===== src/rtl/friscv_mc_ctrl.sv =====
// Multi-cycle control FSM for the FRiscV datapath: sequences fetch/decode/execute/memory/writeback
// over a shared memory port, stalling on mem_ready_in and trapping on unsupported instructions.
module friscv_mc_ctrl #(
   parameter int STATE_W    = 4,
   parameter int ALU_CTRL_W = 3
) (
   input  logic                  clk,
   input  logic                  rst,
   input  logic [6:0]            opcode_in,
   input  logic [2:0]            funct3_in,
   input  logic                  funct7b5_in,
   input  logic                  zero_in,
   input  logic                  mem_ready_in,
   output logic                  pc_write_out,
   output logic                  ir_write_out,
   output logic                  adr_src_out,
   output logic                  mem_write_out,
   output logic                  reg_write_out,
   output logic [1:0]            result_src_out,
   output logic [1:0]            alu_src_a_out,
   output logic [1:0]            alu_src_b_out,
   output logic [1:0]            imm_src_out,
   output logic [ALU_CTRL_W-1:0] alu_ctrl_out,
   output logic                  illegal_out,
   output logic [STATE_W-1:0]    state_out
);

   typedef enum logic [3:0] {
      S_FETCH    = 4'd0,
      S_DECODE   = 4'd1,
      S_MEMADR   = 4'd2,
      S_MEMREAD  = 4'd3,
      S_MEMWB    = 4'd4,
      S_MEMWRITE = 4'd5,
      S_EXECR    = 4'd6,
      S_EXECI    = 4'd7,
      S_ALUWB    = 4'd8,
      S_BEQ      = 4'd9,
      S_JAL      = 4'd10,
      S_TRAP     = 4'd11
   } state_t;

   localparam logic [6:0] OP_LW  = 7'b0000011;
   localparam logic [6:0] OP_SW  = 7'b0100011;
   localparam logic [6:0] OP_R   = 7'b0110011;
   localparam logic [6:0] OP_I   = 7'b0010011;
   localparam logic [6:0] OP_BEQ = 7'b1100011;
   localparam logic [6:0] OP_JAL = 7'b1101111;

   localparam logic [2:0] ALU_ADD = 3'b000;
   localparam logic [2:0] ALU_SUB = 3'b001;
   localparam logic [2:0] ALU_AND = 3'b010;
   localparam logic [2:0] ALU_OR  = 3'b011;
   localparam logic [2:0] ALU_SLT = 3'b101;

   state_t state_reg;
   state_t state_next;

   logic       is_lw;
   logic       is_sw;
   logic       is_rtype;
   logic       is_itype;
   logic       is_beq;
   logic       is_jal;
   logic       funct3_word;
   logic       funct3_alu_ok;
   logic [2:0] alu_decoded;

   logic       pc_write;
   logic       ir_write;
   logic       adr_src;
   logic       mem_write;
   logic       reg_write;
   logic [1:0] result_src;
   logic [1:0] alu_src_a;
   logic [1:0] alu_src_b;
   logic [1:0] imm_src;
   logic [2:0] alu_ctrl;
   logic       illegal;

   assign is_lw    = (opcode_in == OP_LW);
   assign is_sw    = (opcode_in == OP_SW);
   assign is_rtype = (opcode_in == OP_R);
   assign is_itype = (opcode_in == OP_I);
   assign is_beq   = (opcode_in == OP_BEQ);
   assign is_jal   = (opcode_in == OP_JAL);

   assign funct3_word   = (funct3_in == 3'b010);
   assign funct3_alu_ok = (funct3_in == 3'b000) || (funct3_in == 3'b010) ||
                          (funct3_in == 3'b110) || (funct3_in == 3'b111);

   // funct7b5 only selects sub for register-register ops; addi has no funct7 field.
   always_comb begin
      alu_decoded = ALU_ADD;
      case (funct3_in)
         3'b000:  alu_decoded = (is_rtype && funct7b5_in) ? ALU_SUB : ALU_ADD;
         3'b010:  alu_decoded = ALU_SLT;
         3'b110:  alu_decoded = ALU_OR;
         3'b111:  alu_decoded = ALU_AND;
         default: alu_decoded = ALU_ADD;
      endcase
   end

   always_ff @(posedge clk) begin
      if (rst) begin
         state_reg <= S_FETCH;
      end else begin
         state_reg <= state_next;
      end
   end

   always_comb begin
      state_next = state_reg;
      pc_write   = 1'b0;
      ir_write   = 1'b0;
      adr_src    = 1'b0;
      mem_write  = 1'b0;
      reg_write  = 1'b0;
      result_src = 2'b00;
      alu_src_a  = 2'b00;
      alu_src_b  = 2'b00;
      imm_src    = 2'b00;
      alu_ctrl   = ALU_ADD;
      illegal    = 1'b0;

      case (state_reg)
         S_FETCH: begin
            adr_src    = 1'b0;
            alu_src_a  = 2'b00;
            alu_src_b  = 2'b10;
            alu_ctrl   = ALU_ADD;
            result_src = 2'b10;
            if (mem_ready_in) begin
               ir_write   = 1'b1;
               pc_write   = 1'b1;
               state_next = S_DECODE;
            end
         end

         S_DECODE: begin
            alu_src_a = 2'b01;
            alu_src_b = 2'b01;
            imm_src   = 2'b10;
            alu_ctrl  = ALU_ADD;
            if ((is_lw || is_sw) && funct3_word) begin
               state_next = S_MEMADR;
            end else if (is_rtype && funct3_alu_ok) begin
               state_next = S_EXECR;
            end else if (is_itype && funct3_alu_ok) begin
               state_next = S_EXECI;
            end else if (is_beq && (funct3_in == 3'b000)) begin
               state_next = S_BEQ;
            end else if (is_jal) begin
               state_next = S_JAL;
            end else begin
               state_next = S_TRAP;
            end
         end

         S_MEMADR: begin
            alu_src_a  = 2'b10;
            alu_src_b  = 2'b01;
            alu_ctrl   = ALU_ADD;
            imm_src    = is_sw ? 2'b01 : 2'b00;
            state_next = is_sw ? S_MEMWRITE : S_MEMREAD;
         end

         S_MEMREAD: begin
            adr_src    = 1'b1;
            result_src = 2'b00;
            if (mem_ready_in) begin
               state_next = S_MEMWB;
            end
         end

         S_MEMWB: begin
            result_src = 2'b01;
            reg_write  = 1'b1;
            state_next = S_FETCH;
         end

         // The write strobe stays up for the whole access; memory commits when it signals ready.
         S_MEMWRITE: begin
            adr_src    = 1'b1;
            result_src = 2'b00;
            mem_write  = 1'b1;
            if (mem_ready_in) begin
               state_next = S_FETCH;
            end
         end

         S_EXECR: begin
            alu_src_a  = 2'b10;
            alu_src_b  = 2'b00;
            alu_ctrl   = alu_decoded;
            state_next = S_ALUWB;
         end

         S_EXECI: begin
            alu_src_a  = 2'b10;
            alu_src_b  = 2'b01;
            imm_src    = 2'b00;
            alu_ctrl   = alu_decoded;
            state_next = S_ALUWB;
         end

         S_ALUWB: begin
            result_src = 2'b00;
            reg_write  = 1'b1;
            state_next = S_FETCH;
         end

         // Branch target was precomputed in DECODE and sits in the ALU-out register.
         S_BEQ: begin
            alu_src_a  = 2'b10;
            alu_src_b  = 2'b00;
            alu_ctrl   = ALU_SUB;
            result_src = 2'b00;
            pc_write   = zero_in;
            state_next = S_FETCH;
         end

         S_JAL: begin
            alu_src_a  = 2'b01;
            alu_src_b  = 2'b10;
            alu_ctrl   = ALU_ADD;
            result_src = 2'b00;
            pc_write   = 1'b1;
            state_next = S_ALUWB;
         end

         S_TRAP: begin
            illegal    = 1'b1;
            state_next = S_TRAP;
         end

         default: begin
            state_next = S_TRAP;
         end
      endcase
   end

   // Strobes are masked during reset so an aborted instruction never commits anything.
   assign pc_write_out   = pc_write  & ~rst;
   assign ir_write_out   = ir_write  & ~rst;
   assign mem_write_out  = mem_write & ~rst;
   assign reg_write_out  = reg_write & ~rst;
   assign illegal_out    = illegal   & ~rst;

   assign adr_src_out    = adr_src;
   assign result_src_out = result_src;
   assign alu_src_a_out  = alu_src_a;
   assign alu_src_b_out  = alu_src_b;
   assign imm_src_out    = imm_src;
   assign alu_ctrl_out   = ALU_CTRL_W'(alu_ctrl);
   assign state_out      = STATE_W'(state_reg);

endmodule


===== config.mk =====
export PLATFORM = ihp-sg13g2
export DESIGN_NAME = friscv_mc_ctrl
export DESIGN_NICKNAME = d
export VERILOG_FILES = /design/src/rtl/friscv_mc_ctrl.sv
export SDC_FILE = /design/constraint.sdc
export NUM_CORES = 1
export LEC_CHECK = 0
export BUFFER_PORTS_ARGS = -buffer_cell sg13g2_buf_4
export CAP_MARGIN = 5
export CORE_AREA = 18 18 81 84
export DETAILED_ROUTE_END_ITERATION = 10
export DIE_AREA = 0 0 99 102
export SYNTH_ARGS = -nofsm -noshare
export SYNTH_HDL_FRONTEND = slang
export SYNTH_SLANG_ARGS = --single-unit

===== constraint.sdc =====
create_clock -name clk -period 0.8 [get_ports clk]
set_input_delay 0.16 -clock clk [delete_from_list [all_inputs] [get_ports clk]]
set_output_delay 0.16 -clock clk [all_outputs]
set_load 0.02 [all_outputs]

==> results.json, run 1 <==
{
  "setup_viol": 21,
  "critical_path_class": "reg2out",
  "synth_top_cell_by_area": "dfrbpq_1",
  "tap_cells": 0,
  "status": "complete, but fails checks",
  "yosysSeqAreaShare_pct": 15.15,
  "avgSynthCellArea_um2": 10.96,
  "synth_most_common_cell": "nor2_1",
  "track_usage_pct": 6.414,
  "dp_hpwl_mm": 3.625,
  "drc": 0,
  "wl_mm": 4.597,
  "htree_levels": 1,
  "area_delta_synth_final_pct": 105.5,
  "fmax_ghz": 0.9256,
  "cts_root_buf": "buf_2",
  "power_leakage_nw": 108.8,
  "insertion_delay_ps": 140,
  "setup_ws_ps": -280.3,
  "crit_arrival_ps": 920,
  "ys.flop_type": "dfrbpq_1",
  "die_h_um": 102,
  "clkSinkCount": 4,
  "grt_setup_unrepaired": "true",
  "synth_top_area_share_pct": 15.15,
  "ys_ff_latch": 4,
  "grt_overflow": 0,
  "worstHoldStart": "rst",
  "netlist_instances": 118,
  "cts_tree": "built",
  "cp_max_fo": 5,
  "wl_per_cell_um": 20.52,
  "n_antenna_cell": 0,
  "drt_iter0_markers": 90,
  "crit_path_end_kind": "primary output",
  "cp.required_ps": 640,
  "numCtsBuffers": 3,
  "path_clk_slew_ps": 30,
  "initial_utilization_pct": 32.26,
  "fp.coreArea_um2": 4010,
  "die_w_um": 99,
  "cp-startpoint": "state_out[0]",
  "slew_headroom_pct": 93.63,
  "rr_worst_depth": 6,
  "port_buffers": 35,
  "finalMaxSlewViolations": 0,
  "grt_max_degree": 9,
  "tns_ps": -4518,
  "yosys_warnings": 1,
  "fin_crit_sh_pct": 135.0,
  "largest_reg_flops": 4,
  "hold_class": "in2reg",
  "antenna_left": 0,
  "fp-row-count": 17,
  "drv_fanout": 0,
  "drv_cap": 0,
  "finClkSkew_ps": 2.496,
  "rr_startpoint": "state_out[1]",
  "antenna_found_initial": 0,
  "drive_above_1_share_pct": 44.20,
  "synth.distinct_cells": 29,
  "ctsHoldBuffers": 0,
  "tightest_slew_ps": 159.8,
  "grt_pass1_wl_mm": 7.329,
  "place.gp.congestion": 0.4894,
  "clk_path_buf_depth": 2,
  "vias_per_cell": 5.335,
  "final_hold_viol_count": 0,
  "ir_drop_mv": 17.38,
  "post-route-min-period_ps": 1080,
  "power.density_nw_per_um2": 1428,
  "fin_cells": 224,
  "synth_common_cells": "nor2_1, nand2_1, a21oi_1",
  "fin_nets": 241,
  "violations": "negative setup slack",
  "critPathLaunchType": "flip-flop",
  "reg2reg_slack_ps": -220,
  "p_total_w": 0.003796,
  "die-area_um2": 10100,
  "hold_path_depth": 3,
  "dr.pass1.iters": 4,
  "ios": 36,
  "num_vias": 1195,
  "syn_area_um2": 1294,
  "first_global_vias": 1169,
  "yosys-top-cells-area": "dfrbpq_1, nor2_1, a21oi_1",
  "place_inst": 204
}
## worst max-delay path, cell delays in order (launching register included)
cell	delay, ps
dfrbpq_2	220
buf_8	100
buf_8	70
nand2_2	70
nor4_2	180
buf_4	150
## stage by stage
step	setup WS (ps)	hold WS [ps]	instance area (um2)	util, %
finish	-280.3	320.5	2658	66.29
detailed placement	-172.0	457.2	2281	56.88
global route	-323.0	348.4	2658	66.29
global placement	-153.2	453.9	2281	56.88
CTS	-245.6	318.6	2518	62.81
floorplan	-94.95	348.1	1462	-
## metal layers
| metal | vias up | track usage (%) | wire length [um] |
|---|---|---|---|
| Metal2 | 528 | 17.54 | 2691 |
| Metal5 | - | 0 | 0 |
| Metal3 | 41 | 8.993 | 1722 |
| Metal4 | 0 | 0 | 183 |
| Metal1 | 626 | - | - |
## final timing paths
path / endpoint
setup / recovery: illegal_out
setup reg to reg: state_out[3]
hold / removal: state_out[0]
hold reg to reg: state_out[2]
## layout make-up
cell class | count | area (um2)
clock buffers | 3 | 27.22
tie cells | 4 | 29.03
multi-input cells | 97 | 1076
repair buffers | 109 | 1266
fillers | 220 | 1352
inverters | 7 | 56.25
flip-flops and latches | 4 | 203.2
## timing repair
action / in CTS / in global routing
gates cloned: 0 / 0
resized for setup: 22 / 15
setup buffers: 8 / 10
setup endpoints to repair: 21 / 21
pin swaps: 16 / 9
## cell families after synthesis
logic type	synth area share, %
compound gates	20.33
xor+xnor	2.244
buf+inv	11.50
flops	15.15
other cells	0.5611
simple gates	50.21
## placed cells by master, fill, tap and decap left out, types with 5 or more instances in the layout
cell | netlist | layout
nand3_1 | 5 | 5
buf_2 | 3 | 15
nor4_2 | 3 | 7
buf_4 | 3 | 31
nor2_2 | 2 | 8
o21ai_1 | 9 | 9
nand2_1 | 12 | 9
nor3_2 | 1 | 6
buf_8 | 1 | 14
buf_1 | 2 | 52
a21oi_1 | 10 | 7
and2_1 | 6 | 5
nor2_1 | 13 | 7
## power by group
part / internal [W] / switching [W] / total (W)
combinational: 0.00170 / 0.00145 / 0.00315
sequential: 0.000411 / 0.000109 / 0.000519
clock: 0.0000731 / 0.0000511 / 0.000124
total: 0.00218 / 0.00161 / 0.00380
Power figures use the tool's default switching activity.
==> inputs of run 2 (changes only) <==
--- a/config.mk
+++ b/config.mk
@@ -10,6 +10,8 @@
 export CORE_AREA = 18 18 81 84
 export DETAILED_ROUTE_END_ITERATION = 10
 export DIE_AREA = 0 0 99 102
+export MAX_ROUTING_LAYER = Metal4
+export SLEW_MARGIN = 20
 export SYNTH_ARGS = -nofsm -noshare
 export SYNTH_HDL_FRONTEND = slang
 export SYNTH_SLANG_ARGS = --single-unit
==> constraint.sdc (replaced) <==
create_clock -name clk -period 1.05 [get_ports clk]
set_input_delay 0.21 -clock clk [delete_from_list [all_inputs] [get_ports clk]]
set_output_delay 0.21 -clock clk [all_outputs]
set_load 0.02 [all_outputs]
==> run 2 against run 1 <==
Against the previous run: the flow still finishes with violations (negative setup slack); via count is 9.2% lower; highest routed layer unchanged; clock power is 26% lower; critical path depth is 1 higher; register-to-register slack better by 200 ps; setup slack better by 240 ps; sequential power is 22% lower; clock-buffer cell count stayed put; power is 37% lower; combinational power is 40% lower; non-clock buffer count is 33 lower; critical endpoint is now pc_write_out; die area stayed put.
==> results.json, run 2 (synthesis gave the netlist of run 1 again) <==
{
  "track_usage_pct": 7.876,
  "grt_setup_unrepaired": "true",
  "critical_path_class": "reg2out",
  "final_common_cell": "buf_4",
  "cp_max_fo": 6,
  "n_antenna_cell": 0,
  "grt_max_degree": 9,
  "rr_worst_depth": 6,
  "cts_tree": "built",
  "wl_mm": 4.160,
  "finalMaxSlewViolations": 0,
  "violations": "negative setup slack",
  "initial_utilization_pct": 32.26,
  "insertion_delay_ps": 130,
  "hold_class": "in2reg",
  "fin_crit_sh_pct": 104.2,
  "fp-row-count": 17,
  "crit_arrival_ps": 880,
  "reg2reg_to": "state_out[1]",
  "drv_cap": 0,
  "critPathLaunchType": "flip-flop",
  "holdPathEnd": "state_out[3]",
  "numCtsBuffers": 3,
  "port_buffers": 35,
  "drt_iter0_markers": 109,
  "antenna_found_initial": 0,
  "vias_per_cell": 5.681,
  "tightest_slew_ps": 150.7,
  "fp.coreArea_um2": 4010,
  "dp_hpwl_mm": 3.221,
  "power.density_nw_per_um2": 1051,
  "power_leakage_nw": 126.1,
  "grt_pass1_wl_mm": 6.552,
  "grt_overflow": 0,
  "fmax_ghz": 0.9142,
  "place_inst": 171,
  "tns_ps": -133.6,
  "drive_above_1_share_pct": 45.03,
  "drc": 0,
  "ctsHoldBuffers": 0,
  "worstHoldStart": "rst",
  "rr_startpoint": "state_out[2]",
  "clk_path_buf_depth": 2,
  "num_vias": 1085,
  "die_h_um": 102,
  "final_cell_mix": "buf_4, buf_1, buf_2",
  "cts_root_buf": "buf_2",
  "die_w_um": 99,
  "clkSinkCount": 4,
  "die-area_um2": 10100,
  "path_clk_slew_ps": 30,
  "fin_nets": 208,
  "ios": 36,
  "final_hold_viol_count": 0,
  "dr.pass1.iters": 4,
  "utilization_pct": 57.01,
  "cp.required_ps": 840,
  "largest_reg_flops": 4,
  "pre_cts_slack_ps": -47.40,
  "post-route-min-period_ps": 1094,
  "slew_headroom_pct": 93.99,
  "finClkSkew_ps": 2.291,
  "htree_levels": 1,
  "area_delta_synth_final_pct": 76.72,
  "tap_cells": 0,
  "setup_viol": 6,
  "setup_ws_ps": -43.81,
  "drv_fanout": 0,
  "fin_cells": 191,
  "antenna_left": 0,
  "reg2reg_slack_ps": -20,
  "wl_per_cell_um": 21.78,
  "hold_path_depth": 3,
  "status": "complete, but fails checks",
  "ir_drop_mv": 17.55,
  "first_global_vias": 1041,
  "crit_path_end_kind": "primary output",
  "place.gp.congestion": 0.6250
}
run 2: changes by cell type in the layout (fill, tap and decap cells not counted), sizes merged:
| cell | previous run | this run |
|---|---|---|
| buf | 112 | 79 |
run 2: area by class of cell:
type / instances / area, um2
repair buffers: 76 / 918.1
inverters: 7 / 43.55
fillers: 236 / 1724
flip-flops and latches: 4 / 203.2
clock buffers: 3 / 27.22
tie cells: 4 / 29.03
multi-input cells: 97 / 1065
run 2: what timing repair did:
action / CTS / global route
pin swaps: 3 / 12
endpoints found under the setup margin: 16 / 19
resized for setup: 22 / 18
setup buffers: 6 / 11
gates cloned: 0 / 0
run 2: routing by layer:
| layer | track usage (%) | up-vias | wire [um] |
|---|---|---|---|
| Metal5 | - | - | 0 |
| Metal1 | - | 559 | - |
| Metal2 | 15.47 | 494 | 2376 |
| Metal4 | 0.1410 | 0 | 161 |
| Metal3 | 7.990 | 32 | 1622 |
run 2: worst max path at each step:
stage | start | end | slack [ps] | depth (start not counted)
after floorplan | state_out[0] | pc_write_out | -40 | 6
after global placement | opcode_in[3] | alu_ctrl_out[0] | 5 | 7
after detailed placement | opcode_in[3] | alu_ctrl_out[0] | -50 | 7
after CTS | state_out[3] | pc_write_out | -30 | 6
after global routing | opcode_in[3] | alu_ctrl_out[0] | -120 | 7
final | state_out[0] | pc_write_out | -40 | 6
run 2: report_power, final:
| part | internal, W | switching [W] |
|---|---|---|
| clock network | 0.0000556 | 0.0000356 |
| registers | 0.000313 | 0.0000940 |
| logic | 0.000938 | 0.000967 |
| total | 0.00131 | 0.00110 |
run 2: through the flow:
step | hold WS (ps) | power (W) | cell area [um2]
5_1_grt | 374.2 | 0.002588 | 2286
3_5_place_dp | 474.7 | 0.001919 | 1945
3_3_place_gp | 470.4 | 0.001917 | 1945
6_report | 375.7 | 0.002403 | 2286
4_1_cts | 359.3 | 0.002168 | 2103
2_1_floorplan | 392.0 | 0.001288 | 1337
run 2: critical path: stages (launching register included):
cell and delay [ps]:
dfrbpq_2 230, buf_2 110, nand3_1 100, a21oi_2 90, a21oi_2 40, nor3_2 70, buf_4 120
==> inputs of run 3 (changes only) <==
--- a/config.mk
+++ b/config.mk
@@ -5,11 +5,13 @@
 export SDC_FILE = /design/constraint.sdc
 export NUM_CORES = 1
 export LEC_CHECK = 0
+export ABC_AREA = 1
 export BUFFER_PORTS_ARGS = -buffer_cell sg13g2_buf_4
 export CAP_MARGIN = 5
 export CORE_AREA = 18 18 81 84
 export DETAILED_ROUTE_END_ITERATION = 10
 export DIE_AREA = 0 0 99 102
+export GPL_ROUTABILITY_DRIVEN = 0
 export MAX_ROUTING_LAYER = Metal4
 export SLEW_MARGIN = 20
 export SYNTH_ARGS = -nofsm -noshare
==> run 3 against run 2 <==
Against the previous run: clock power hardly changed; global-route usage decreased by 1.4 points; the flow still finishes with violations (negative setup slack); via count down 19%; die area stayed put.
==> results.json, run 3 <==
{
  "status": "complete, but fails checks",
  "violations": "negative setup slack",
  "cp.required_ps": 840,
  "cts_tree": "built",
  "tightest_slew_ps": 206.3,
  "crit_path_max_incr_delay_ps": 200,
  "place_area_um2": 1677,
  "fin_nets": 198,
  "yosysSeqAreaShare_pct": 18.24,
  "cp_slowest_cell": "dfrbpq_2",
  "synth.distinct_cells": 18,
  "cp_max_fo": 3,
  "ys_ff_latch": 4,
  "drt_iter0_markers": 46,
  "synth_top_area_share_pct": 18.24,
  "final_cell_mix": "buf_4, buf_1, inv_1",
  "post-route-min-period_ps": 1072,
  "setup_viol": 2,
  "crit_arrival_ps": 860,
  "metal2_length_mm": 1.973,
  "fmax_ghz": 0.9327,
  "track_usage_pct": 6.436,
  "final_hold_viol_count": 0,
  "fillers": 258,
  "setup_ws_ps": -22.18,
  "fin_cells": 181,
  "dr.pass1.iters": 4,
  "drv_cap": 0,
  "crit_path_end_kind": "primary output",
  "antenna_left": 0,
  "avgSynthCellArea_um2": 9.422,
  "syn_area_um2": 1074,
  "fp.coreArea_um2": 4010,
  "place_inst": 162,
  "die_w_um": 99,
  "slew_headroom_pct": 91.77,
  "wl_metal3_mm": 1.325,
  "n_antenna_cell": 0,
  "drc": 0,
  "crit_top_cell": "nor2_2",
  "num_vias": 882,
  "insertion_delay_ps": 130,
  "ctsHoldBuffers": 0,
  "cp_num_buf_inv": 3,
  "wl_per_cell_um": 18.69,
  "power_leakage_nw": 142.2,
  "initial_utilization_pct": 26.79,
  "clk_path_buf_depth": 2,
  "antenna_found_initial": 0,
  "critical_path_class": "reg2out",
  "ios": 36,
  "finClkSkew_ps": 3.284,
  "hold_class": "in2reg",
  "dp_hpwl_mm": 2.773,
  "synth_common_cells": "inv_1, nand2_1, nor2_1",
  "fp-row-count": 17,
  "wl_mm": 3.383,
  "clkSinkCount": 4,
  "synth_top_cell_by_area": "dfrbpq_1",
  "area_delta_synth_final_pct": 82.77,
  "grt_pass1_wl_mm": 5.241,
  "ys.flop_type": "dfrbpq_1",
  "cts_root_buf": "buf_2",
  "htree_levels": 1,
  "numCtsBuffers": 3,
  "vias_per_cell": 4.873,
  "largest_reg_flops": 4,
  "port_buffers": 35,
  "yosys_warnings": 1,
  "path_clk_slew_ps": 30,
  "final_common_cell": "buf_4",
  "first_global_vias": 849,
  "ir_drop_mv": 14.85,
  "grt_setup_unrepaired": "true",
  "finalMaxSlewViolations": 0,
  "yosys-top-cells-area": "dfrbpq_1, nand2_1, inv_1",
  "synth_most_common_cell": "inv_1",
  "drive_above_1_share_pct": 45.86,
  "crit_family": "simple AND/OR/NAND/NOR gates",
  "drv_fanout": 0,
  "netlist_instances": 114,
  "critPathLaunchType": "flip-flop",
  "fin_area_um2": 1963,
  "critical_path.cell_chain": "buf_2 > nor2_2 > inv_2 > nor2_2 > and3_1 > buf_8",
  "die-area_um2": 10100,
  "power.density_nw_per_um2": 982.9,
  "grt_overflow": 0,
  "tap_cells": 0,
  "grt_max_degree": 7,
  "metal4_length_um": 84,
  "die_h_um": 102,
  "fin_crit_sh_pct": 102.1
}
==> run 3: layout make-up <==
type	instances	area (um2)	share of cell area, %
Clock buffer	3	27.22	1.386
Inverter	26	159.7	8.133
Multi-Input combinational cell	83	796.5	40.57
Sequential cell	4	203.2	10.35
Tie cell	4	29.03	1.479
Timing Repair Buffer	61	747.5	38.08
==> run 3: worst paths after layout <==
path	from	endpoint	slack [ps]	depth (start not counted)
worst max-delay path	state_out[3]	alu_ctrl_out[2]	-20	6
worst min-delay path	rst	state_out[3]	230	2
worst max register to register	state_out[1]	state_out[2]	50	9
worst min register to register	state_out[1]	state_out[1]	460	3
==> run 3: layer usage <==
layer	share of wire [%]	track usage [%]
Metal5	0	-
Metal4	2.5	0
Metal3	39	6.169
Metal2	58	13.21
==> run 3: power by group <==
group	total [W]	internal (W)	switching, W
logic	0.00148	0.000696	0.000779
clock network	0.0000912	0.0000556	0.0000355
registers	0.000363	0.000308	0.0000550
total	0.00193	0.00106	0.000870
==> run 3: worst register-to-register path, stage by stage (launching register included) <==
cell and delay [ps]:
dfrbpq_2 210, buf_1 80, nor2_2 40, nand2_2 50, buf_1 90, nand3_1 170
nand2_2 90, nand2_1 60, nor2_1 70, nor2_1 40
==> run 3: through the flow <==
step                setup TNS (ps)  setup WS, ps  hold WS [ps]   power, W  util (%)
floorplan                        0         5.240         262.7  0.0009762         -
global placement                 0         17.37         369.4   0.001514     41.81
detailed placement          -5.743        -5.743         372.5   0.001522     41.81
CTS                         -16.10        -10.05         231.8   0.001714     44.39
global route                -783.9        -78.29         242.6   0.002081     48.96
finish                      -38.82        -22.18         232.3   0.001930     48.96
==> run 3: logic make-up (layout without fill, tap and decap cells) <==
family / after synthesis / count (layout) / share of synthesized area [%]
compound gates: 13 / 13 / 10.98
buf+inv: 26 / 90 / 13.85
flops: 4 / 4 / 18.24
other cells: 1 / 4 / 0.6757
simple gates: 70 / 70 / 56.25
==> run 3: what timing repair did <==
action	in CTS	in global routing
pin swaps	6	20
setup buffers	4	13
setup endpoints to repair	11	16
resized for setup	15	20
